This run uses the IHP SG13G2 PDK with a modified .lib file. The gates' delay, capacitance and power values were changed, so the results differ from those of the original IHP SG13G2. The other PDK files (.lef, .gds, wire RC) are unchanged.

[src/rtl/seg_codes.vh]
// rtl/seg_codes.vh - active-low seven-segment codes and digit-pointer width shared by display blocks
// Purpose: one place for the segment patterns so every display block lights the same glyphs.
// Bit 7 is dp, bits 6:0 are g,f,e,d,c,b,a; a 0 lights the segment.
// Included inside a package or module scope, so it only declares localparams.

localparam int         DIGIT_PTR_W    = 2;

localparam logic [7:0] SEG_CODE_0     = 8'hC0;
localparam logic [7:0] SEG_CODE_1     = 8'hF9;
localparam logic [7:0] SEG_CODE_2     = 8'hA4;
localparam logic [7:0] SEG_CODE_3     = 8'hB0;
localparam logic [7:0] SEG_CODE_4     = 8'h99;
localparam logic [7:0] SEG_CODE_5     = 8'h92;
localparam logic [7:0] SEG_CODE_6     = 8'h82;
localparam logic [7:0] SEG_CODE_7     = 8'hF8;
localparam logic [7:0] SEG_CODE_8     = 8'h80;
localparam logic [7:0] SEG_CODE_9     = 8'h90;
localparam logic [7:0] SEG_CODE_DASH  = 8'hBF;
localparam logic [7:0] SEG_CODE_E     = 8'h86;
localparam logic [7:0] SEG_CODE_G     = 8'hC2;
localparam logic [7:0] SEG_CODE_BLANK = 8'hFF;

[src/rtl/grant_display_pkg.sv]
// rtl/grant_display_pkg.sv - shared types, segment constants and BCD split helper for grant_display
// Purpose: display symbol encoding plus the index-to-digits helper.
// Ports: none (package).

package grant_display_pkg;

  `include "seg_codes.vh"

  // Symbols the display can show; 0..9 map straight onto their digit value.
  typedef enum logic [3:0] {
    SYM_0     = 4'd0,
    SYM_1     = 4'd1,
    SYM_2     = 4'd2,
    SYM_3     = 4'd3,
    SYM_4     = 4'd4,
    SYM_5     = 4'd5,
    SYM_6     = 4'd6,
    SYM_7     = 4'd7,
    SYM_8     = 4'd8,
    SYM_9     = 4'd9,
    SYM_DASH  = 4'd10,
    SYM_E     = 4'd11,
    SYM_G     = 4'd12,
    SYM_BLANK = 4'd13
  } sym_e;

  localparam int GRANT_W = 24;

  // Splits an index 0..23 into {tens, ones} using only compares against 10 and 20.
  // The ones digit is computed on the low nibble: for 10..19 the mod-16 subtract of
  // 10 and for 20..23 the subtract of 4 (20 = 16 + 4) give the right result.
  function automatic logic [7:0] split_bcd(input logic [4:0] idx);
    logic [3:0] tens;
    logic [3:0] ones;
    if (idx >= 5'd20) begin
      tens = 4'd2;
      ones = idx[3:0] - 4'd4;
    end else if (idx >= 5'd10) begin
      tens = 4'd1;
      ones = idx[3:0] - 4'd10;
    end else begin
      tens = 4'd0;
      ones = idx[3:0];
    end
    return {tens, ones};
  endfunction

endpackage

[src/rtl/seg_encode.sv]
// rtl/seg_encode.sv - combinational symbol to active-low seven-segment encoder
// Purpose: maps a 4-bit display symbol onto its segment pattern; dp is always off.
// Ports:
//   i_sym  - symbol code (sym_e encoding)
//   o_seg  - active-low segments, bit 7 dp, bits 6:0 g..a

module seg_encode
  import grant_display_pkg::*;
(
  input  logic [3:0] i_sym,
  output logic [7:0] o_seg
);

  always_comb begin
    o_seg = SEG_CODE_BLANK;
    case (i_sym)
      SYM_0:     o_seg = SEG_CODE_0;
      SYM_1:     o_seg = SEG_CODE_1;
      SYM_2:     o_seg = SEG_CODE_2;
      SYM_3:     o_seg = SEG_CODE_3;
      SYM_4:     o_seg = SEG_CODE_4;
      SYM_5:     o_seg = SEG_CODE_5;
      SYM_6:     o_seg = SEG_CODE_6;
      SYM_7:     o_seg = SEG_CODE_7;
      SYM_8:     o_seg = SEG_CODE_8;
      SYM_9:     o_seg = SEG_CODE_9;
      SYM_DASH:  o_seg = SEG_CODE_DASH;
      SYM_E:     o_seg = SEG_CODE_E;
      SYM_G:     o_seg = SEG_CODE_G;
      default:   o_seg = SEG_CODE_BLANK;
    endcase
  end

endmodule

[src/rtl/grant_display.sv]
// rtl/grant_display.sv - synchronizes a one-hot arbiter grant, decodes it and scans it onto four digits
// Purpose: shows "G _ tens ones" for a single grant, "- _ - -" for none, "E _ E E" for several.
// Ports:
//   clk          - clock, all state on rising edge
//   rst          - synchronous active-high reset
//   grant        - 24-bit grant vector, asynchronous to clk
//   seg          - active-low segments, bit 7 dp (always off)
//   sel          - active-low digit select, sel[0] rightmost
//   grant_index  - index of the single granted bit, else 0
//   grant_valid  - exactly one grant bit set
//   grant_error  - two or more grant bits set

module grant_display
  import grant_display_pkg::*;
#(
  parameter int SCAN_BITS = 16
) (
  input  logic                 clk,
  input  logic                 rst,
  input  logic [GRANT_W-1:0]   grant,
  output logic [7:0]           seg,
  output logic [3:0]           sel,
  output logic [4:0]           grant_index,
  output logic                 grant_valid,
  output logic                 grant_error
);

  logic [GRANT_W-1:0]     r_sync1;
  logic [GRANT_W-1:0]     r_sync2;
  logic [4:0]             r_grant_index;
  logic                   r_grant_valid;
  logic                   r_grant_error;
  logic [SCAN_BITS-1:0]   r_refresh;
  logic [DIGIT_PTR_W-1:0] r_digit_ptr;
  logic [7:0]             r_seg;
  logic [3:0]             r_sel;

  logic                   w_any;
  logic                   w_multi;
  logic [4:0]             w_idx;
  logic                   w_wrap;
  logic                   w_load;
  logic [7:0]             w_bcd;
  logic [3:0]             w_sym;
  logic [7:0]             w_seg_code;

  // Two-flop synchronizer for the switch-derived grant.
  always_ff @(posedge clk) begin
    if (rst) begin
      r_sync1 <= '0;
      r_sync2 <= '0;
    end else begin
      r_sync1 <= grant;
      r_sync2 <= r_sync1;
    end
  end

  // Clearing the lowest set bit leaves something only if two or more bits were set.
  assign w_any   = |r_sync2;
  assign w_multi = |(r_sync2 & (r_sync2 - GRANT_W'(1)));

  always_comb begin
    w_idx = '0;
    for (int i = 0; i < GRANT_W; i++) begin
      if (r_sync2[i]) w_idx = 5'(i);
    end
  end

  always_ff @(posedge clk) begin
    if (rst) begin
      r_grant_index <= '0;
      r_grant_valid <= 1'b0;
      r_grant_error <= 1'b0;
    end else begin
      r_grant_index <= (w_any && !w_multi) ? w_idx : 5'd0;
      r_grant_valid <= w_any && !w_multi;
      r_grant_error <= w_multi;
    end
  end

  // Refresh timing: the pointer steps on counter wrap, and the digit outputs load
  // on the following cycle (counter back at 0). That cycle is also the first one
  // after reset, so every digit, including the first, is held 2^SCAN_BITS clocks.
  assign w_wrap = (r_refresh == '1);
  assign w_load = (r_refresh == '0);

  always_ff @(posedge clk) begin
    if (rst) begin
      r_refresh   <= '0;
      r_digit_ptr <= '0;
    end else begin
      r_refresh <= r_refresh + SCAN_BITS'(1);
      if (w_wrap) r_digit_ptr <= r_digit_ptr + DIGIT_PTR_W'(1);
    end
  end

  // Symbol for the digit being loaded, taken from the registered decode only.
  always_comb begin
    w_bcd = split_bcd(r_grant_index);
    w_sym = SYM_BLANK;
    case (r_digit_ptr)
      2'd0: w_sym = r_grant_valid ? w_bcd[3:0] : (r_grant_error ? SYM_E : SYM_DASH);
      2'd1: w_sym = r_grant_valid ? w_bcd[7:4] : (r_grant_error ? SYM_E : SYM_DASH);
      2'd2: w_sym = SYM_BLANK;
      default: w_sym = r_grant_valid ? SYM_G : (r_grant_error ? SYM_E : SYM_DASH);
    endcase
  end

  seg_encode u_seg_encode (
    .i_sym (w_sym),
    .o_seg (w_seg_code)
  );

  // seg and sel load together once per digit, so a digit never mixes old and new data.
  always_ff @(posedge clk) begin
    if (rst) begin
      r_seg <= SEG_CODE_BLANK;
      r_sel <= 4'b1111;
    end else if (w_load) begin
      r_seg <= w_seg_code;
      r_sel <= ~(4'b0001 << r_digit_ptr);
    end
  end

  assign seg         = r_seg;
  assign sel         = r_sel;
  assign grant_index = r_grant_index;
  assign grant_valid = r_grant_valid;
  assign grant_error = r_grant_error;

endmodule

[config.mk]
export PLATFORM = ihp-sg13g2
export DESIGN_NAME = grant_display
export DESIGN_NICKNAME = d
export VERILOG_FILES = /design/src/rtl/grant_display_pkg.sv /design/src/rtl/seg_encode.sv /design/src/rtl/grant_display.sv
export VERILOG_INCLUDE_DIRS = /design/src /design/src/rtl
export SDC_FILE = /design/constraint.sdc
export NUM_CORES = 1
export LEC_CHECK = 0
export BUFFER_PORTS_ARGS = -buffer_cell sg13g2_buf_4
export CAP_MARGIN = 0
export CORE_MARGIN = 30
export CORE_UTILIZATION = 41
export CTS_CLUSTER_DIAMETER = 100
export DETAILED_ROUTE_END_ITERATION = 16
export LIB_FILES = /design/modified/sg13g2_stdcell_typ_1p20V_25C.lib
export SYNTH_ARGS = -nofsm -noshare
export SYNTH_HDL_FRONTEND = slang
export SYNTH_SLANG_ARGS = --single-unit
export TNS_END_PERCENT = 1
[constraint.sdc]
create_clock -name clk -period 2.6 [get_ports clk]
set_input_delay 0.78 -clock clk [delete_from_list [all_inputs] [get_ports clk]]
set_output_delay 0.78 -clock clk [all_outputs]
set_load 0.05 [all_outputs]
[ihp-sg13g2_excerpts/config.mk]
# Excerpt of ihp-sg13g2/config.mk
# A value set with ?= is a default, which the design's own settings replace.
export DONT_USE_CELLS += \
sg13g2_lgcp_1 \
sg13g2_sighold \
sg13g2_slgcp_1 \
sg13g2_dfrbp_2
export CORE_MARGIN ?= 17.5
export PLACE_DENSITY ?= 0.65
export MIN_ROUTING_LAYER    ?= Metal2
export MAX_ROUTING_LAYER    ?= Metal5
[ihp-sg13g2_excerpts/tech.lef]
# Excerpt of ihp-sg13g2/lef/sg13g2_tech.lef
LAYER Metal1
  TYPE ROUTING ;
  DIRECTION HORIZONTAL ;
  PITCH 0.42 ;
  WIDTH 0.16 ;
END Metal1
LAYER Metal2
  TYPE ROUTING ;
  DIRECTION VERTICAL ;
  PITCH 0.48 ;
  WIDTH 0.20 ;
END Metal2
LAYER Metal3
  TYPE ROUTING ;
  DIRECTION HORIZONTAL ;
  PITCH 0.42 ;
  WIDTH 0.20 ;
END Metal3
LAYER Metal4
  TYPE ROUTING ;
  DIRECTION VERTICAL ;
  PITCH 0.48 ;
  WIDTH 0.20 ;
END Metal4
LAYER Metal5
  TYPE ROUTING ;
  DIRECTION HORIZONTAL ;
  PITCH 0.42 ;
  WIDTH 0.20 ;
END Metal5
# Excerpt of ihp-sg13g2/lef/sg13g2_stdcell.lef
SITE CoreSite
  CLASS CORE ;
  SIZE 0.48 BY 3.78 ;
END CoreSite
[ihp-sg13g2_excerpts/setRC.tcl]
# Excerpt of ihp-sg13g2/setRC.tcl
# kohm/um and pF/um, for estimates until the routed wires are extracted.
set_layer_rc -layer Metal2 -resistance 2.53519E-03 -capacitance 1.69121E-04
set_layer_rc -layer Metal3 -resistance 1.54329E-03 -capacitance 1.82832E-04
set_layer_rc -layer Metal4 -resistance 6.31424E-04 -capacitance 1.66454E-04
set_layer_rc -layer Metal5 -resistance 6.84051E-04 -capacitance 8.57431E-05
set_wire_rc -signal -resistance 2.07259E-03 -capacitance 1.73072E-04
set_wire_rc -clock -resistance 2.48603E-03 -capacitance 1.44812E-04
[ihp-sg13g2_excerpts/modified/cells.lib]
/* Modified .lib (not the original IHP SG13G2 values) */
/* Excerpt of the modified library that the flow read. It holds, for a selection of cell families,
   the type with the most instances after synthesis of run 1. Some cells of the worst setup path
   after synthesis of run 1 are included. Some of that path's arcs have their delay table, with only
   the index points near the path's slews and loads. Of an arc's conditions, only those that set its
   delay on the path are kept. Further tables are examples, with their first few index points only.
   Other cells, attributes and tables are omitted. */
/* /design/modified/sg13g2_stdcell_typ_1p20V_25C.lib (modified) */
library (sg13g2_stdcell_typ_1p20V_25C) {
  delay_model : table_lookup;
  capacitive_load_unit (1,pf);
  leakage_power_unit : "1pW";
  time_unit : "1ns";
  voltage_unit : "1V";
  nom_voltage : 1.2;
  power_lut_template (POWER_7x7ds1) {
    variable_1 : input_transition_time;
    variable_2 : total_output_net_capacitance;
  }
  lu_table_template (TIMING_DELAY_7x7ds1) {
    variable_1 : input_net_transition;
    variable_2 : total_output_net_capacitance;
  }
  power_lut_template (passive_POWER_7x1ds1) {
    variable_1 : input_transition_time;
  }
  cell (sg13g2_a21oi_1) {
    area : 9.072;
    cell_leakage_power : 112.187;
    pin (Y) {
      direction : "output";
      function : "!((A1*A2)+B1)";
    }
    pin (A1) {
      direction : "input";
      capacitance : 0.00304406;
      rise_capacitance : 0.00301578;
      fall_capacitance : 0.00307234;
    }
    pin (A2) {
      direction : "input";
      capacitance : 0.00307998;
      rise_capacitance : 0.00312678;
      fall_capacitance : 0.00303319;
    }
    pin (B1) {
      direction : "input";
      capacitance : 0.00290707;
      rise_capacitance : 0.00297829;
      fall_capacitance : 0.00283587;
    }
  }
  cell (sg13g2_a22oi_1) {
    area : 10.8486;
    pin (Y) {
      direction : "output";
      function : "!((A1*A2)+(B1*B2))";
      timing () {
        related_pin : "B1";
        timing_sense : negative_unate;
        timing_type : combinational;
        when : "(A1 * !A2)";
        cell_fall (TIMING_DELAY_7x7ds1) {
          index_1 ("0.174, 0.3294");
          index_2 ("0.001, 0.0234");
          values ( \
            "0.113049, 0.281898", \
            "0.142734, 0.354347" \
          );
        }
      }
    }
    pin (A1) {
      direction : "input";
      capacitance : 0.00313465;
      rise_capacitance : 0.00311138;
      fall_capacitance : 0.00315792;
    }
    pin (A2) {
      direction : "input";
      capacitance : 0.00312665;
      rise_capacitance : 0.00317853;
      fall_capacitance : 0.00307477;
    }
    pin (B1) {
      direction : "input";
      capacitance : 0.00306825;
      rise_capacitance : 0.0032068;
      fall_capacitance : 0.00292971;
    }
    pin (B2) {
      direction : "input";
      capacitance : 0.00304554;
      rise_capacitance : 0.00310958;
      fall_capacitance : 0.00298152;
    }
  }
  cell (sg13g2_and4_1) {
    area : 14.5152;
    cell_leakage_power : 159.504;
    pin (X) {
      direction : "output";
      function : "(A*B*C*D)";
      timing () {
        related_pin : "A";
        timing_sense : positive_unate;
        timing_type : combinational;
        cell_rise (TIMING_DELAY_7x7ds1) {
          index_1 ("0.0186, 0.0966, 0.174");
          index_2 ("0.001, 0.0234, 0.039");
          values ( \
            "0.12061, 0.208449, 0.256751", \
            "0.152492, 0.241058, 0.289274", \
            "0.178531, 0.268069, 0.316606" \
          );
        }
      }
    }
    pin (A) {
      direction : "input";
      capacitance : 0.00244086;
      rise_capacitance : 0.00242709;
      fall_capacitance : 0.00245463;
    }
    pin (B) {
      direction : "input";
      capacitance : 0.00257066;
      rise_capacitance : 0.00260617;
      fall_capacitance : 0.00253515;
    }
    pin (C) {
      direction : "input";
      capacitance : 0.00256593;
      rise_capacitance : 0.00261102;
      fall_capacitance : 0.00252083;
    }
    pin (D) {
      direction : "input";
      capacitance : 0.00257412;
      rise_capacitance : 0.00262894;
      fall_capacitance : 0.0025193;
    }
  }
  cell (sg13g2_buf_1) {
    area : 7.2576;
    cell_leakage_power : 80.5314;
    pin (X) {
      direction : "output";
      function : "A";
    }
    pin (A) {
      direction : "input";
      capacitance : 0.00185598;
      rise_capacitance : 0.00188004;
      fall_capacitance : 0.00183192;
    }
  }
  cell (sg13g2_buf_8) {
    area : 23.5872;
    pin (X) {
      direction : "output";
      function : "A";
      timing () {
        related_pin : "A";
        timing_sense : positive_unate;
        timing_type : combinational;
        cell_fall (TIMING_DELAY_7x7ds1) {
          index_1 ("0.0186, 0.0966, 0.174");
          index_2 ("0.001, 0.1872");
          values ( \
            "0.0592584, 0.120869", \
            "0.0941861, 0.156934", \
            "0.117441, 0.182223" \
          );
        }
      }
    }
    pin (A) {
      direction : "input";
      capacitance : 0.00702394;
      rise_capacitance : 0.00714126;
      fall_capacitance : 0.00690663;
    }
  }
  cell (sg13g2_dfrbpq_1) {
    area : 48.9888;
    cell_leakage_power : 689.197;
    pin (Q) {
      direction : "output";
      function : "IQ";
      timing () {
        related_pin : "CLK";
        timing_sense : non_unate;
        timing_type : rising_edge;
        cell_fall (TIMING_DELAY_7x7ds1) {
          index_1 ("0.0186, 0.0966");
          index_2 ("0.001, 0.0234");
          values ( \
            "0.236056, 0.319951", \
            "0.293598, 0.377685" \
          );
        }
      }
    }
    pin (CLK) {
      direction : "input";
      capacitance : 0.00285277;
      rise_capacitance : 0.00305843;
      fall_capacitance : 0.00261283;
      internal_power () {
        rise_power (passive_POWER_7x1ds1) {
          index_1 ("0.0186, 0.0966");
          values ( \
            "0.00938978, 0.00906142" \
          );
        }
      }
    }
    pin (D) {
      direction : "input";
      capacitance : 0.00146221;
      rise_capacitance : 0.00145182;
      fall_capacitance : 0.00147261;
    }
    pin (RESET_B) {
      direction : "input";
      capacitance : 0.00523926;
      rise_capacitance : 0.00524949;
      fall_capacitance : 0.00523073;
    }
    ff (IQ,IQN) {
      clear : "RESET_B'";
      clocked_on : "CLK";
      next_state : "D";
    }
  }
  cell (sg13g2_inv_1) {
    area : 5.4432;
    cell_leakage_power : 78.124;
    pin (Y) {
      direction : "output";
      function : "!(A)";
      timing () {
        related_pin : "A";
        timing_sense : negative_unate;
        timing_type : combinational;
        cell_rise (TIMING_DELAY_7x7ds1) {
          index_1 ("0.0186, 0.0966");
          index_2 ("0.001, 0.0234, 0.039");
          values ( \
            "0.0242663, 0.100178, 0.151202", \
            "0.0470034, 0.150307, 0.203364" \
          );
        }
      }
    }
    pin (A) {
      direction : "input";
      capacitance : 0.00283878;
      rise_capacitance : 0.00289001;
      fall_capacitance : 0.00278755;
    }
  }
  cell (sg13g2_mux2_1) {
    area : 18.144;
    cell_leakage_power : 219.242;
    pin (X) {
      direction : "output";
      function : "(!S*A0)+(S*A1)";
      timing () {
        related_pin : "A0";
        timing_sense : positive_unate;
        timing_type : combinational;
        cell_rise (TIMING_DELAY_7x7ds1) {
          index_1 ("0.0186, 0.0966, 0.174");
          index_2 ("0.001, 0.0234, 0.039");
          values ( \
            "0.122087, 0.231219, 0.299815", \
            "0.176967, 0.286613, 0.355359", \
            "0.214313, 0.325339, 0.394305" \
          );
        }
      }
    }
    pin (A0) {
      direction : "input";
      capacitance : 0.0025303;
      rise_capacitance : 0.00256894;
      fall_capacitance : 0.00249165;
    }
    pin (A1) {
      direction : "input";
      capacitance : 0.002625;
      rise_capacitance : 0.00266348;
      fall_capacitance : 0.00258651;
    }
    pin (S) {
      direction : "input";
      capacitance : 0.00459578;
      rise_capacitance : 0.0046379;
      fall_capacitance : 0.00455367;
    }
  }
  cell (sg13g2_nand2_1) {
    area : 7.2576;
    cell_leakage_power : 60.9342;
    pin (Y) {
      direction : "output";
      function : "!(A*B)";
    }
    pin (A) {
      direction : "input";
      capacitance : 0.00357855;
      rise_capacitance : 0.00363027;
      fall_capacitance : 0.00352683;
    }
    pin (B) {
      direction : "input";
      capacitance : 0.00369287;
      rise_capacitance : 0.00383908;
      fall_capacitance : 0.00354665;
    }
  }
  cell (sg13g2_nand4_1) {
    area : 10.8864;
    pin (Y) {
      direction : "output";
      function : "!(A*B*C*D)";
      timing () {
        related_pin : "D";
        timing_sense : negative_unate;
        timing_type : combinational;
        cell_fall (TIMING_DELAY_7x7ds1) {
          index_1 ("0.0186, 0.0966, 0.174");
          index_2 ("0.001, 0.0234, 0.039");
          values ( \
            "0.130241, 0.409597, 0.601999", \
            "0.170807, 0.455276, 0.648245", \
            "0.198605, 0.492095, 0.685908" \
          );
        }
      }
    }
    pin (A) {
      direction : "input";
      capacitance : 0.00356008;
      rise_capacitance : 0.00359906;
      fall_capacitance : 0.00352108;
    }
    pin (B) {
      direction : "input";
      capacitance : 0.00373282;
      rise_capacitance : 0.00385266;
      fall_capacitance : 0.00361298;
    }
    pin (C) {
      direction : "input";
      capacitance : 0.00375605;
      rise_capacitance : 0.00389164;
      fall_capacitance : 0.00362045;
    }
    pin (D) {
      direction : "input";
      capacitance : 0.00371918;
      rise_capacitance : 0.00387037;
      fall_capacitance : 0.003568;
    }
  }
  cell (sg13g2_nor2b_1) {
    area : 9.072;
    cell_leakage_power : 105.509;
    pin (Y) {
      direction : "output";
      function : "!(A+!B_N)";
      internal_power () {
        related_pin : "B_N";
        rise_power (POWER_7x7ds1) {
          index_1 ("0.0186, 0.0966, 0.174");
          index_2 ("0.001, 0.0234");
          values ( \
            "0.00384194, 0.00398922", \
            "0.00375421, 0.00394273", \
            "0.00372485, 0.003898" \
          );
        }
      }
    }
    pin (A) {
      direction : "input";
      capacitance : 0.00266037;
      rise_capacitance : 0.00272762;
      fall_capacitance : 0.00259312;
    }
    pin (B_N) {
      direction : "input";
      capacitance : 0.002062;
      rise_capacitance : 0.00208948;
      fall_capacitance : 0.00203452;
    }
  }
  cell (sg13g2_nor4_2) {
    area : 21.7728;
    pin (Y) {
      direction : "output";
      function : "!(A+B+C+D)";
      timing () {
        related_pin : "B";
        timing_sense : negative_unate;
        timing_type : combinational;
        cell_rise (TIMING_DELAY_7x7ds1) {
          index_1 ("0.0966, 0.174, 0.3294, 0.6408");
          index_2 ("0.001, 0.0468");
          values ( \
            "0.2082, 0.644495", \
            "0.234289, 0.678044", \
            "0.270235, 0.741663", \
            "0.313608, 0.854854" \
          );
        }
      }
    }
    pin (A) {
      direction : "input";
      capacitance : 0.00524058;
      rise_capacitance : 0.00518004;
      fall_capacitance : 0.00530111;
    }
    pin (B) {
      direction : "input";
      capacitance : 0.00520262;
      rise_capacitance : 0.00518683;
      fall_capacitance : 0.00521839;
    }
    pin (C) {
      direction : "input";
      capacitance : 0.00516157;
      rise_capacitance : 0.00518714;
      fall_capacitance : 0.00513601;
    }
    pin (D) {
      direction : "input";
      capacitance : 0.00503591;
      rise_capacitance : 0.005204;
      fall_capacitance : 0.00486783;
    }
  }
  cell (sg13g2_o21ai_1) {
    area : 9.072;
    cell_leakage_power : 155.767;
    pin (Y) {
      direction : "output";
      function : "!((A1+A2)*B1)";
      timing () {
        related_pin : "A1";
        timing_sense : negative_unate;
        timing_type : combinational;
        cell_rise (TIMING_DELAY_7x7ds1) {
          index_1 ("0.0186, 0.0966, 0.174");
          index_2 ("0.001, 0.0234");
          values ( \
            "0.0701836, 0.234808", \
            "0.100116, 0.268834", \
            "0.119578, 0.297953" \
          );
        }
      }
      internal_power () {
        related_pin : "B1";
        rise_power (POWER_7x7ds1) {
          index_1 ("0.0186, 0.0966");
          index_2 ("0.001, 0.0234");
          values ( \
            "0.00122556, 0.00159721", \
            "0.00111457, 0.0014264" \
          );
        }
      }
    }
    pin (A1) {
      direction : "input";
      capacitance : 0.00306811;
      rise_capacitance : 0.0031524;
      fall_capacitance : 0.00298382;
    }
    pin (A2) {
      direction : "input";
      capacitance : 0.00303995;
      rise_capacitance : 0.00321006;
      fall_capacitance : 0.00286983;
    }
    pin (B1) {
      direction : "input";
      capacitance : 0.00292076;
      rise_capacitance : 0.00300265;
      fall_capacitance : 0.00283887;
    }
  }
  cell (sg13g2_or2_1) {
    area : 9.072;
    cell_leakage_power : 159.704;
    pin (X) {
      direction : "output";
      function : "(A+B)";
    }
    pin (A) {
      direction : "input";
      capacitance : 0.00303656;
      rise_capacitance : 0.00302494;
      fall_capacitance : 0.00304817;
    }
    pin (B) {
      direction : "input";
      capacitance : 0.00282546;
      rise_capacitance : 0.00288922;
      fall_capacitance : 0.00276168;
    }
  }
  cell (sg13g2_or4_2) {
    area : 16.3296;
    pin (X) {
      direction : "output";
      function : "(A+B+C+D)";
      timing () {
        related_pin : "B";
        timing_sense : positive_unate;
        timing_type : combinational;
        cell_fall (TIMING_DELAY_7x7ds1) {
          index_1 ("0.0186, 0.0966, 0.174");
          index_2 ("0.001, 0.0468");
          values ( \
            "0.204052, 0.298936", \
            "0.227931, 0.322755", \
            "0.246755, 0.341844" \
          );
        }
      }
    }
    pin (A) {
      direction : "input";
      capacitance : 0.00315854;
      rise_capacitance : 0.00317168;
      fall_capacitance : 0.00314539;
    }
    pin (B) {
      direction : "input";
      capacitance : 0.00306901;
      rise_capacitance : 0.00310851;
      fall_capacitance : 0.00302951;
    }
    pin (C) {
      direction : "input";
      capacitance : 0.0030301;
      rise_capacitance : 0.00309003;
      fall_capacitance : 0.00297018;
    }
    pin (D) {
      direction : "input";
      capacitance : 0.00292501;
      rise_capacitance : 0.00305432;
      fall_capacitance : 0.00279572;
    }
  }
  cell (sg13g2_tiehi) {
    area : 7.2576;
    cell_leakage_power : 72.002;
    pin (L_HI) {
      direction : "output";
      function : "1";
    }
  }
  cell (sg13g2_xor2_1) {
    area : 14.5152;
    cell_leakage_power : 253.199;
    pin (X) {
      direction : "output";
      function : "(A^B)";
      timing () {
        related_pin : "A";
        timing_sense : non_unate;
        timing_type : combinational;
        cell_rise (TIMING_DELAY_7x7ds1) {
          index_1 ("0.0186, 0.0966");
          index_2 ("0.001, 0.0234");
          values ( \
            "0.0593135, 0.192574", \
            "0.088213, 0.226005" \
          );
        }
      }
    }
    pin (A) {
      direction : "input";
      capacitance : 0.00482603;
      rise_capacitance : 0.00488347;
      fall_capacitance : 0.00476858;
    }
    pin (B) {
      direction : "input";
      capacitance : 0.00431391;
      rise_capacitance : 0.00438209;
      fall_capacitance : 0.00424574;
    }
  }
}
# results with the modified .lib
# Use of the excerpt's cells after synthesis of run 1

Instances and area:

| library cell     | count | total area (um^2) |
|---|---|---|
| dfrbpq_1         | 84    | 4115.1 |
| nor2b_1          | 60    | 544.3 |
| o21ai_1          | 28    | 254.0 |
| nand2_1          | 21    | 152.4 |
| buf_1            | 20    | 145.2 |
| a21oi_1          | 15    | 136.1 |
| inv_1            | 14    | 76.2 |
| a22oi_1          | 11    | 119.3 |
| xor2_1           | 10    | 145.2 |
| nand4_1          | 7     | 76.2 |
| or2_1            | 7     | 63.5 |
| nor4_2           | 3     | 65.3 |
| and4_1           | 3     | 43.5 |
| or4_2            | 2     | 32.7 |
| buf_8            | 1     | 23.6 |
| mux2_1           | 1     | 18.1 |
| tiehi            | 1     | 7.3 |
| other types (15) | 118   | 1161.2 |
| all cells        | 406   | 7179.2 |

# Slew, load and delay along the worst setup path after synthesis of run 1

No wires, ideal clock.

Path type: reg-to-reg
Launch clock arrival: 0.0000 ns

Arc by arc:

| library cell | arc      | transitions  | slew at the input (ns) | fanout | load (pF) | arc delay (ns) |
|---|---|---|---|---|---|---|
| dfrbpq_1     | CLK -> Q | rise -> fall | 0.0000                 | 1      | 0.0069    | 0.2444 |
| buf_8        | A -> X   | fall -> fall | 0.0481                 | 7      | 0.0210    | 0.0791 |
| or4_2        | B -> X   | fall -> fall | 0.0230                 | 6      | 0.0191    | 0.2428 |
| nor4_2       | C -> Y   | fall -> rise | 0.0713                 | 3      | 0.0101    | 0.2563 |
| a22oi_1      | B1 -> Y  | rise -> fall | 0.2353                 | 1      | 0.0052    | 0.1597 |
| nor4_2       | B -> Y   | fall -> rise | 0.1184                 | 1      | 0.0039    | 0.2430 |
| nand4_1      | D -> Y   | rise -> fall | 0.1721                 | 7      | 0.0209    | 0.4582 |
| nor4_2       | B -> Y   | fall -> rise | 0.4101                 | 1      | 0.0014    | 0.2863 |

Arrival time: 1.9700 ns
Data required time: 2.3458 ns
Path slack: 0.3758 ns

# results with the modified .lib
==> results of run 1 <==
-- logic make-up (layout without fill, tap and decap cells) --
group | Yosys count | after routing | synth area share
buf+inv | 37 | 110 | 0.0382
flops | 84 | 84 | 0.573
simple gates | 204 | 204 | 0.264
compound gates | 62 | 62 | 0.0864
other cells | 1 | 85 | 0.00101
xor+xnor | 17 | 17 | 0.0344
mux | 1 | 1 | 0.00253
-- final cells by class --
cell class | instances | area (um^2) | area share
multi-input cells | 284 | 2780 | 0.311
repair buffers | 67 | 798 | 0.0891
flip-flops and latches | 84 | 4120 | 0.459
clock buffers | 29 | 566 | 0.0632
inverters | 14 | 76.2 | 0.00851
tie cells | 85 | 617 | 0.0689
-- power breakdown --
part | switching, mW | total (mW) | internal [mW]
combinational | 0.152 | 0.246 | 0.0940
sequential | 0.0271 | 1.56 | 1.53
clock | 0.322 | 0.867 | 0.545
total | 0.501 | 2.67 | 2.17
-- stage by stage --
step / std cells / hold WS [ns] / total power [mW] / setup slack, ns / area (um^2)
6_report: 563 / 0.408 / 2.67 / 0.216 / 8960
5_1_grt: 563 / 0.420 / 2.78 / 0.0228 / 8960
4_1_cts: 563 / 0.411 / 2.70 / 0.258 / 8960
3_3_place_gp: 534 / 0.395 / 1.81 / 0.352 / 8390
2_1_floorplan: 490 / 0.391 / 1.73 / 0.376 / 7790
3_5_place_dp: 534 / 0.398 / 1.82 / 0.264 / 8390
-- worst reg2reg max path, stage by stage, from the launching register on --
cell and delay, ns:
dfrbpq_1 0.34, or4_2 0.29, nor4_2 0.33, a22oi_1 0.19
nor4_2 0.28, nand4_1 0.41, buf_1 0.16, nor3_1 0.16
-- Yosys cell counts, types with 2 or more instances --
library cell  count
a21o_1            3
a21oi_1          15
a221oi_1          5
a22oi_1          11
and2_1            2
and3_1            2
and4_1            3
buf_1            20
buf_4             2
dfrbpq_1         84
inv_1            14
nand2_1          21
nand2b_1          9
nand3_1          12
nand3b_1          4
nand4_1           7
nor2_1           41
nor2b_1          60
nor3_1           15
nor4_1            7
nor4_2            3
o21ai_1          28
or2_1             7
or3_1             3
or4_1             5
or4_2             2
xnor2_1           7
xor2_1           10
-- routing by layer --
layer / track usage / wire, um / up-vias
Metal2: 0.109 / 6290 / 1266
Metal5: 0 / 0 / -
Metal4: 0 / 125 / 0
Metal3: 0.0692 / 4940 / 32
Metal1: - / - / 1671
-- path summary, 6_finish.rpt --
path                         end  depth (start not counted)  slack [ns]   startpoint
hold reg to reg      r_sync2[21]                          1        0.41  r_sync1[21]
hold / removal       r_sync2[21]                          1        0.41  r_sync1[21]
setup / recovery  grant_index[0]                          7        0.22  r_sync2[14]
setup reg to reg  grant_index[0]                          7        0.22  r_sync2[14]
-- sequential cells by signal, summed over array words and instances, names as in the netlist --
register / count
seg: 7
r_refresh: 16
sel: 4
grant_index: 5
grant_error: 1
grant_valid: 1
r_digit_ptr: 2
r_sync2: 24
r_sync1: 24
==> summary.txt, run 1 <==
outcome: finished, violations left
failing checks: max-fanout violations
Max-Cap Viols: 0
Clock Latency Late Sink: 0.28 ns
largest area contributor in the netlist: dfrbpq_1
RePlAce Congestion: 0.503
Unique masters post-synth: 32
CP max stage delay: 0.41 ns
Clk pin slew, worst setup/hold paths: 0.03 ns
startpoint class of the critical path: register
peak supply drop: 3.76 mV
Slew @ Worst Pin: 0.398 ns
# hold bufs at CTS: 0
core area: 17,000 um^2
n_diodes: 0
Mapped Area: 7180 um^2
layout cell share with drive strength beyond 1: 0.139
most frequent cells in the layout: tiehi (85), dfrbpq_1 (84), nor2b_1 (60)
Setup Crit Path Kind: register to register
chip width: 192 um
setup violators final: 0
most used cell, CP: nor4_2
vias in the first global route: 3,114
pwr dens: 298 nW/um^2
DIE HEIGHT: 192 um
clock tree buffer depth: 2
post-synthesis register bit count: 84
Bufs and invs on worst path: 1
TNS Setup: 0 ns
Crit path max-delay family: simple AND/OR/NAND/NOR gates
Layout Skew: 0.00419 ns
syn avg cell area: 17.7 um^2
largest cells by area after synthesis: dfrbpq_1 (57%), nor2b_1 (7.6%), nor2_1 (4.1%), o21ai_1 (3.5%), nand2_1 (2.1%)
grt ovf: 0
cell row count: 34
WP data arrival: 2.43 ns
Avg WL per Cell: 20.2 um
Max Slew Vio Count: 0
Setup Buffers After CTS: 0
period utilization: 0.917
vias after detailed routing: 2,969
cells after synthesis: 406
CTS Buf Count: 17
Worst Setup End Kind: register
Fin. Hold Viols: 0
synth warn: 2
Max Freq: 420 MHz
# Taps: 0
RSZ-0062 raised after global routing: no
DR vias/cell: 5.27
DPL Wire Length: 8780 um
Leak: 659 nW
pin count of the biggest net entering global routing: 17
clock sink count: 84
Resized Gates After CTS: 0
worst min-delay path category: register to register
I/O Pins: 45
CP Max Fanout: 7
CP cell instances: or4_2, nor4_2, a22oi_1, nor4_2, nand4_1, buf_1, nor3_1
Initial Util: 0.423
fillers: 950
fin nets: 579
CP max stage cell: nand4_1
Crit path required time: 2.65 ns
Layout Utilization: 0.528
sequential area share after synthesis: 0.573
H-tree Lvls: 4
Final ANT Viol Nets: 0
DRT Pass-1 Iters: 4
Syn-to-layout area delta: 24.7%
initial antenna violation count: 0
CTS tree: built
area share of the leading cell type in the synthesized netlist: 0.573
first-pass GRT wire length: 18,600 um
total die area: 37,000 um^2
fin crit period: 2.38 ns
Clock Root Buffer: buf_4
Total Routed Length: 11,400 um
drt initial violations: 94
most common cell after layout, fill and taps aside: tiehi
Post-route DRC: 0
Global Route Usage Sum: 0.0435
max-fanout violation count: 1
ys flop type: dfrbpq_1
port bufs: 43
relative slew slack: 0.841
(Power assumes the default switching activity.)
==> run 2, diff against run 1 <==
Settings changed: CORE_MARGIN 30 to default.
# results with the modified .lib
==> summary.txt, run 2 (synthesized netlist as in run 1, its figures left out) <==
R2R depth: 7 (unchanged)
cell row count: 34 (unchanged)
I/O Pins: 45 (unchanged)
peak supply drop: 4.40 mV (+17%)
DPL Wire Length: 8260 um (-6.0%)
Max Freq: 459 MHz (+9.4%)
most frequent cells in the layout: tiehi (85), dfrbpq_1 (84), nor2b_1 (60)
DIE HEIGHT: 167 um (-13%)
Fin. Hold Viols: 0 (unchanged)
Avg WL per Cell: 19.4 um (-4.0%)
initial antenna violation count: 0 (unchanged)
CP cell instances: or4_2, nor4_2, a22oi_1, nor4_2, nand4_1, buf_1, nor4_2
total die area: 28,000 um^2 (-24%)
Clock Latency Late Sink: 0.29 ns (about the same)
Syn-to-layout area delta: 24.6% (about the same)
Multi-input gate area: 2780 um^2 (unchanged)
most used cell, CP: nor4_2
Crit path required time: 2.64 ns (about the same)
Setup Crit Path Kind: register to register
Initial Util: 0.423 (unchanged)
Crit path max-delay family: simple AND/OR/NAND/NOR gates
# Taps: 0 (unchanged)
TNS Setup: 0 ns (unchanged)
Max-Cap Viols: 0 (unchanged)
Worst Min Path Start: r_sync1[11]
period utilization: 0.838 (-0.0787)
Layout Skew: 0.00293 ns (-0.00126 ns)
Bufs and invs on worst path: 1 (unchanged)
Total Power: 2.67 mW (-0.11%)
Leak: 654 nW (-0.68%)
Final ANT Viol Nets: 0 (unchanged)
CTS tree: built
Post-route DRC: 0 (unchanged)
clock tree buffer depth: 2 (unchanged)
fin crit period: 2.18 ns (-0.205 ns)
Total Routed Length: 10,900 um (-4.1%)
Max Slew Vio Count: 0 (unchanged)
setup violators final: 0 (unchanged)
RePlAce Congestion: 0.498 (-1.0%)
grt ovf: 0 (unchanged)
DR vias/cell: 5.38 (+2.1%)
CP Max Fanout: 7 (unchanged)
most common cell after layout, fill and taps aside: tiehi
# hold bufs at CTS: 0 (unchanged)
CTS Buf Count: 17 (unchanged)
Post-DP Area: 8380 um^2 (about the same)
H-tree Lvls: 4 (unchanged)
Resized Gates After CTS: 0 (unchanged)
Clk pin slew, worst setup/hold paths: 0.03 ns (about the same)
CP max stage delay: 0.34 ns (-0.07 ns)
Global Route Usage Sum: 0.0564 (+0.0129)
worst min-delay path category: register to register
chip width: 167 um (-13%)
RR Startpoint: r_sync2[14]
Hold Path Sink: r_sync2[11]
Slew @ Worst Pin: 0.441 ns (+0.0424 ns)
FF+latch area: 4120 um^2 (unchanged)
clock sink count: 84 (unchanged)
pre-CTS setup slack: 0.434 ns (+0.170 ns)
port bufs: 43 (unchanged)
drt initial violations: 152 (+62%)
startpoint class of the critical path: register
layout cell share with drive strength beyond 1: 0.139 (+0.000247)
Clock Root Buffer: buf_4
RSZ-0062 raised after global routing: no
DRT Pass-1 Iters: 4 (unchanged)
pwr dens: 298 nW/um^2 (about the same)
fillers: 966 (+1.7%)
vias after detailed routing: 3,025 (+1.9%)
R2R setup slack: 0.42 ns (+0.20 ns)
max-fanout violation count: 1 (unchanged)
Crit path depth: 7 (unchanged)
relative slew slack: 0.824 (-0.0169)
CP max stage cell: dfrbpq_1
outcome: finished, violations left
n_diodes: 0 (unchanged)
fin nets: 578 (-0.17%)
core area: 17,000 um^2 (unchanged)
Setup Buffers After CTS: 0 (unchanged)
pin count of the biggest net entering global routing: 17 (unchanged)
post-route cell area: 8950 um^2 (about the same)
Largest regs: r_sync1 (24), r_sync2 (24), r_refresh (16)
vias in the first global route: 3,084 (-0.96%)
first-pass GRT wire length: 18,300 um (-1.6%)
Worst Setup End Kind: register
setup ws final: 0.421 ns (+0.205 ns)
worst r2r dst: grant_index[3]
WHS Path Cells: 1 (unchanged)
failing checks: max-fanout violations
WP data arrival: 2.22 ns (-0.21 ns)
==> run 2: how the worst max path moves through the flow <==
stage,start,endpoint
5_1_grt,grant_index[2],seg[0]
6_report,r_sync2[14],grant_index[3]
2_1_floorplan,r_sync2[14],grant_index[3]
3_3_place_gp,r_sync2[14],grant_index[3]
3_5_place_dp,r_sync2[14],grant_index[3]
4_1_cts,r_sync2[14],grant_index[3]
==> run 2: final cells by class <==
type                            instances  area share
Multi-Input combinational cell        284       0.311
Sequential cell                        84       0.460
Clock buffer                           29      0.0633
Timing Repair Buffer                   66      0.0884
Inverter                               14     0.00852
Tie cell                               85      0.0689
==> run 2: metrics by stage <==
stage	utilization	instances	hold WS [ns]
global route	0.527	562	0.424
global placement	0.494	533	0.397
CTS	0.527	562	0.410
detailed placement	0.494	533	0.396
finish	0.527	562	0.408
floorplan	-	490	0.391
==> run 2: layer usage <==
metal,vias to the layer above,global-route usage,share of wire,wire [um]
Metal4,0,0,0.018,199
Metal3,60,0.0812,0.40,4360
Metal2,1292,0.153,0.58,6320
Metal1,1673,-,-,-
Metal5,-,0,0,0
==> run 2: report_power, final <==
group,internal (mW),switching [mW]
Sequential,1.53,0.0264
Clock,0.545,0.321
Combinational,0.0937,0.150
Total,2.17,0.498
==> run 3, diff against run 2 <==
Settings changed: ABC_AREA from default to 1.
Clock period 2.6 ns to 1.8 ns, I/O delays scaled along.
# results with the modified .lib
==> summary.txt, run 3 <==
RR Startpoint: r_refresh[0]
cell row count: 33 (-2.9%)
H-tree Lvls: 4 (unchanged)
Worst Min Path Start: r_sync1[5]
period utilization: 1.27 (+0.437)
DR vias/cell: 4.77 (-11%)
Hold Path Sink: r_sync2[5]
TNS Setup: -6.85 ns (-6.85 ns)
peak supply drop: 6.64 mV (+51%)
pre-CTS setup slack: -0.491 ns (-0.925 ns)
R2R setup slack: -0.49 ns (-0.92 ns)
Slew @ Worst Pin: 0.335 ns (-0.106 ns)
Global Route Usage Sum: 0.0610 (+0.00459)
# Taps: 0 (unchanged)
worst min-delay path category: register to register
Syn-to-layout area delta: 42.0%
Avg WL per Cell: 16.4 um (-15%)
Unique masters post-synth: 27 (-16%)
port bufs: 43 (unchanged)
CTS tree: built
WP data arrival: 2.38 ns (+0.16 ns)
Crit path required time: 1.89 ns (-0.75 ns)
Max Freq: 436 MHz (-5.0%)
fin crit period: 2.29 ns (+0.115 ns)
setup ws final: -0.494 ns (-0.915 ns)
vias after detailed routing: 3,299 (+9.1%)
fin nets: 708 (+22%)
RePlAce Congestion: 0.485 (-2.7%)
failing checks: max-fanout violations, negative setup slack
RSZ-0062 raised after global routing: yes
DRT Pass-1 Iters: 6 (+2)
largest area contributor in the netlist: dfrbpq_1
Total Routed Length: 11,400 um (+4.4%)
initial antenna violation count: 0 (unchanged)
Fin. Hold Viols: 0 (unchanged)
Synth top cells by count: dfrbpq_1 (84), o21ai_1 (53), inv_1 (52)
cells after synthesis: 405 (-0.25%)
I/O Pins: 45 (unchanged)
clock tree buffer depth: 2 (unchanged)
count leader, synth: dfrbpq_1
Largest regs: r_sync1 (24), r_sync2 (24), r_refresh (16)
Mapped Area: 6820 um^2 (-5.1%)
area share of the leading cell type in the synthesized netlist: 0.604 (+0.0305)
clock sink count: 84 (unchanged)
pin count of the biggest net entering global routing: 17 (unchanged)
synth warn: 2 (unchanged)
CP Max Fanout: 5 (-2)
CTS Buf Count: 17 (unchanged)
sequential area share after synthesis: 0.604 (+0.0305)
n_diodes: 0 (unchanged)
setup violators final: 28 (+28)
most common cell after layout, fill and taps aside: buf_1
drt initial violations: 170 (+12%)
Crit path max-delay family: simple AND/OR/NAND/NOR gates
outcome: finished, violations left
startpoint class of the critical path: register
total die area: 26,900 um^2 (-4.0%)
core area: 16,000 um^2 (-5.4%)
first-pass GRT wire length: 18,700 um (+2.2%)
DIE HEIGHT: 164 um (-2.0%)
largest cells by area after synthesis: dfrbpq_1 (60%), o21ai_1 (7.1%), and2_1 (6.8%), a21oi_1 (4.3%), inv_1 (4.2%)
relative slew slack: 0.866 (+0.0421)
Worst Setup End Kind: register
WHS Path Cells: 1 (unchanged)
DPL Wire Length: 8630 um (+4.5%)
syn avg cell area: 16.8 um^2 (-4.8%)
Initial Util: 0.425 (+0.00160)
pwr dens: 399 nW/um^2 (+34%)
CP max stage delay: 0.29 ns (-0.05 ns)
CP max stage cell: dfrbpq_2
vias in the first global route: 3,347 (+8.5%)
Post-DP Area: 8830 um^2 (+5.3%)
Final ANT Viol Nets: 0 (unchanged)
Clock Latency Late Sink: 0.29 ns (about the same)
Max Slew Vio Count: 0 (unchanged)
worst r2r dst: r_digit_ptr[0]
Setup Crit Path Kind: register to register
chip width: 164 um (-2.0%)
ys flop type: dfrbpq_1
Clk pin slew, worst setup/hold paths: 0.03 ns (about the same)
Post-route DRC: 0 (unchanged)
layout cell share with drive strength beyond 1: 0.162 (+0.0231)
fillers: 833 (-14%)
max-fanout violation count: 1 (unchanged)
Clock Root Buffer: buf_4
most frequent cells in the layout: buf_1 (124), tiehi (85), dfrbpq_1 (82)
Max-Cap Viols: 0 (unchanged)
grt ovf: 0 (unchanged)
CP cell instances: nand2_2, nor2b_2, buf_2, nand2_2, nor2b_2, nand2_2, nor2_2, nand3_1, buf_2, nor2_2, nand2_2, nor2_2, nand4_1, buf_2, nor2_2, xnor2_1, nor2_1
Leak: 543 nW (-17%)
Bufs and invs on worst path: 3 (+2)
post-route cell area: 9680 um^2 (+8.2%)
post-synthesis register bit count: 84 (unchanged)
Layout Skew: 0.00624 ns (+0.00331 ns)
R2R depth: 17 (+10)
-- run 3: cell count changes after synthesis, sizes merged, moves of 7 or more --
cell,change
nor2b,-51
and2,+49
inv,+38
o21ai,+25
a21oi,+17
nor3,-13
buf,-12
nand2,+12
xor2,-10
a22oi,-7
nor2,-7
nor4,-7
-- run 3: where the power goes --
group / internal (mW) / total, mW / switching [mW]
clock network: 0.787 / 1.25 / 0.464
registers: 2.21 / 2.24 / 0.0240
logic: 0.141 / 0.373 / 0.233
-- run 3: per-stage QoR --
stage          hold WS [ns]  std cells   util  total power [mW]
2_1_floorplan         0.358        489      -              2.47
3_3_place_gp          0.360        638  0.550              2.61
3_5_place_dp          0.360        638  0.550              2.62
4_1_cts               0.370        694  0.599              3.90
5_1_grt               0.373        692  0.603              4.02
6_report              0.371        692  0.603              3.86
-- run 3: layer usage --
layer | track usage | wire, um | vias up
Metal5 | 0 | 5 | -
Metal4 | 0.00323 | 394 | 2
Metal3 | 0.0948 | 4730 | 69
Metal2 | 0.152 | 6240 | 1369
Metal1 | - | - | 1859
-- run 3: layout make-up --
type,instances,area (um^2),area share
multi-input cells,257,2360,0.244
clock buffers,29,566,0.0585
inverters,52,283,0.0292
tie cells,85,617,0.0637
flip-flops and latches,84,4120,0.425
repair buffers,185,1730,0.179
-- run 3: cell families after synthesis --
group                  after synthesis  share of synthesized area
flip-flops                          84                      0.604
buffers and inverters               63                     0.0532
XOR/XNOR                             3                    0.00639
AO/OA/AOI/OAI                       95                      0.131
AND/OR/NAND/NOR                    159                      0.205
other                                1                    0.00106
-- run 3: worst max path at each step --
stage                           to          from  cells past startpoint
floorplan           r_digit_ptr[0]  r_refresh[0]                     14
global placement    r_digit_ptr[0]  r_refresh[1]                     15
detailed placement  r_digit_ptr[0]  r_refresh[1]                     15
CTS                 r_digit_ptr[0]  r_refresh[1]                     15
global route        r_digit_ptr[0]  r_refresh[0]                     17
finish              r_digit_ptr[0]  r_refresh[0]                     17
-- run 3: timing repair --
item / CTS / global route
hold endpoints to repair: 0 / 0
hold buffers: 0 / 0
cloned: 0 / 0
resized for setup: 7 / 21
setup buffers: 27 / 4
pin swaps: 3 / 10
endpoints found under the setup margin: 22 / 29
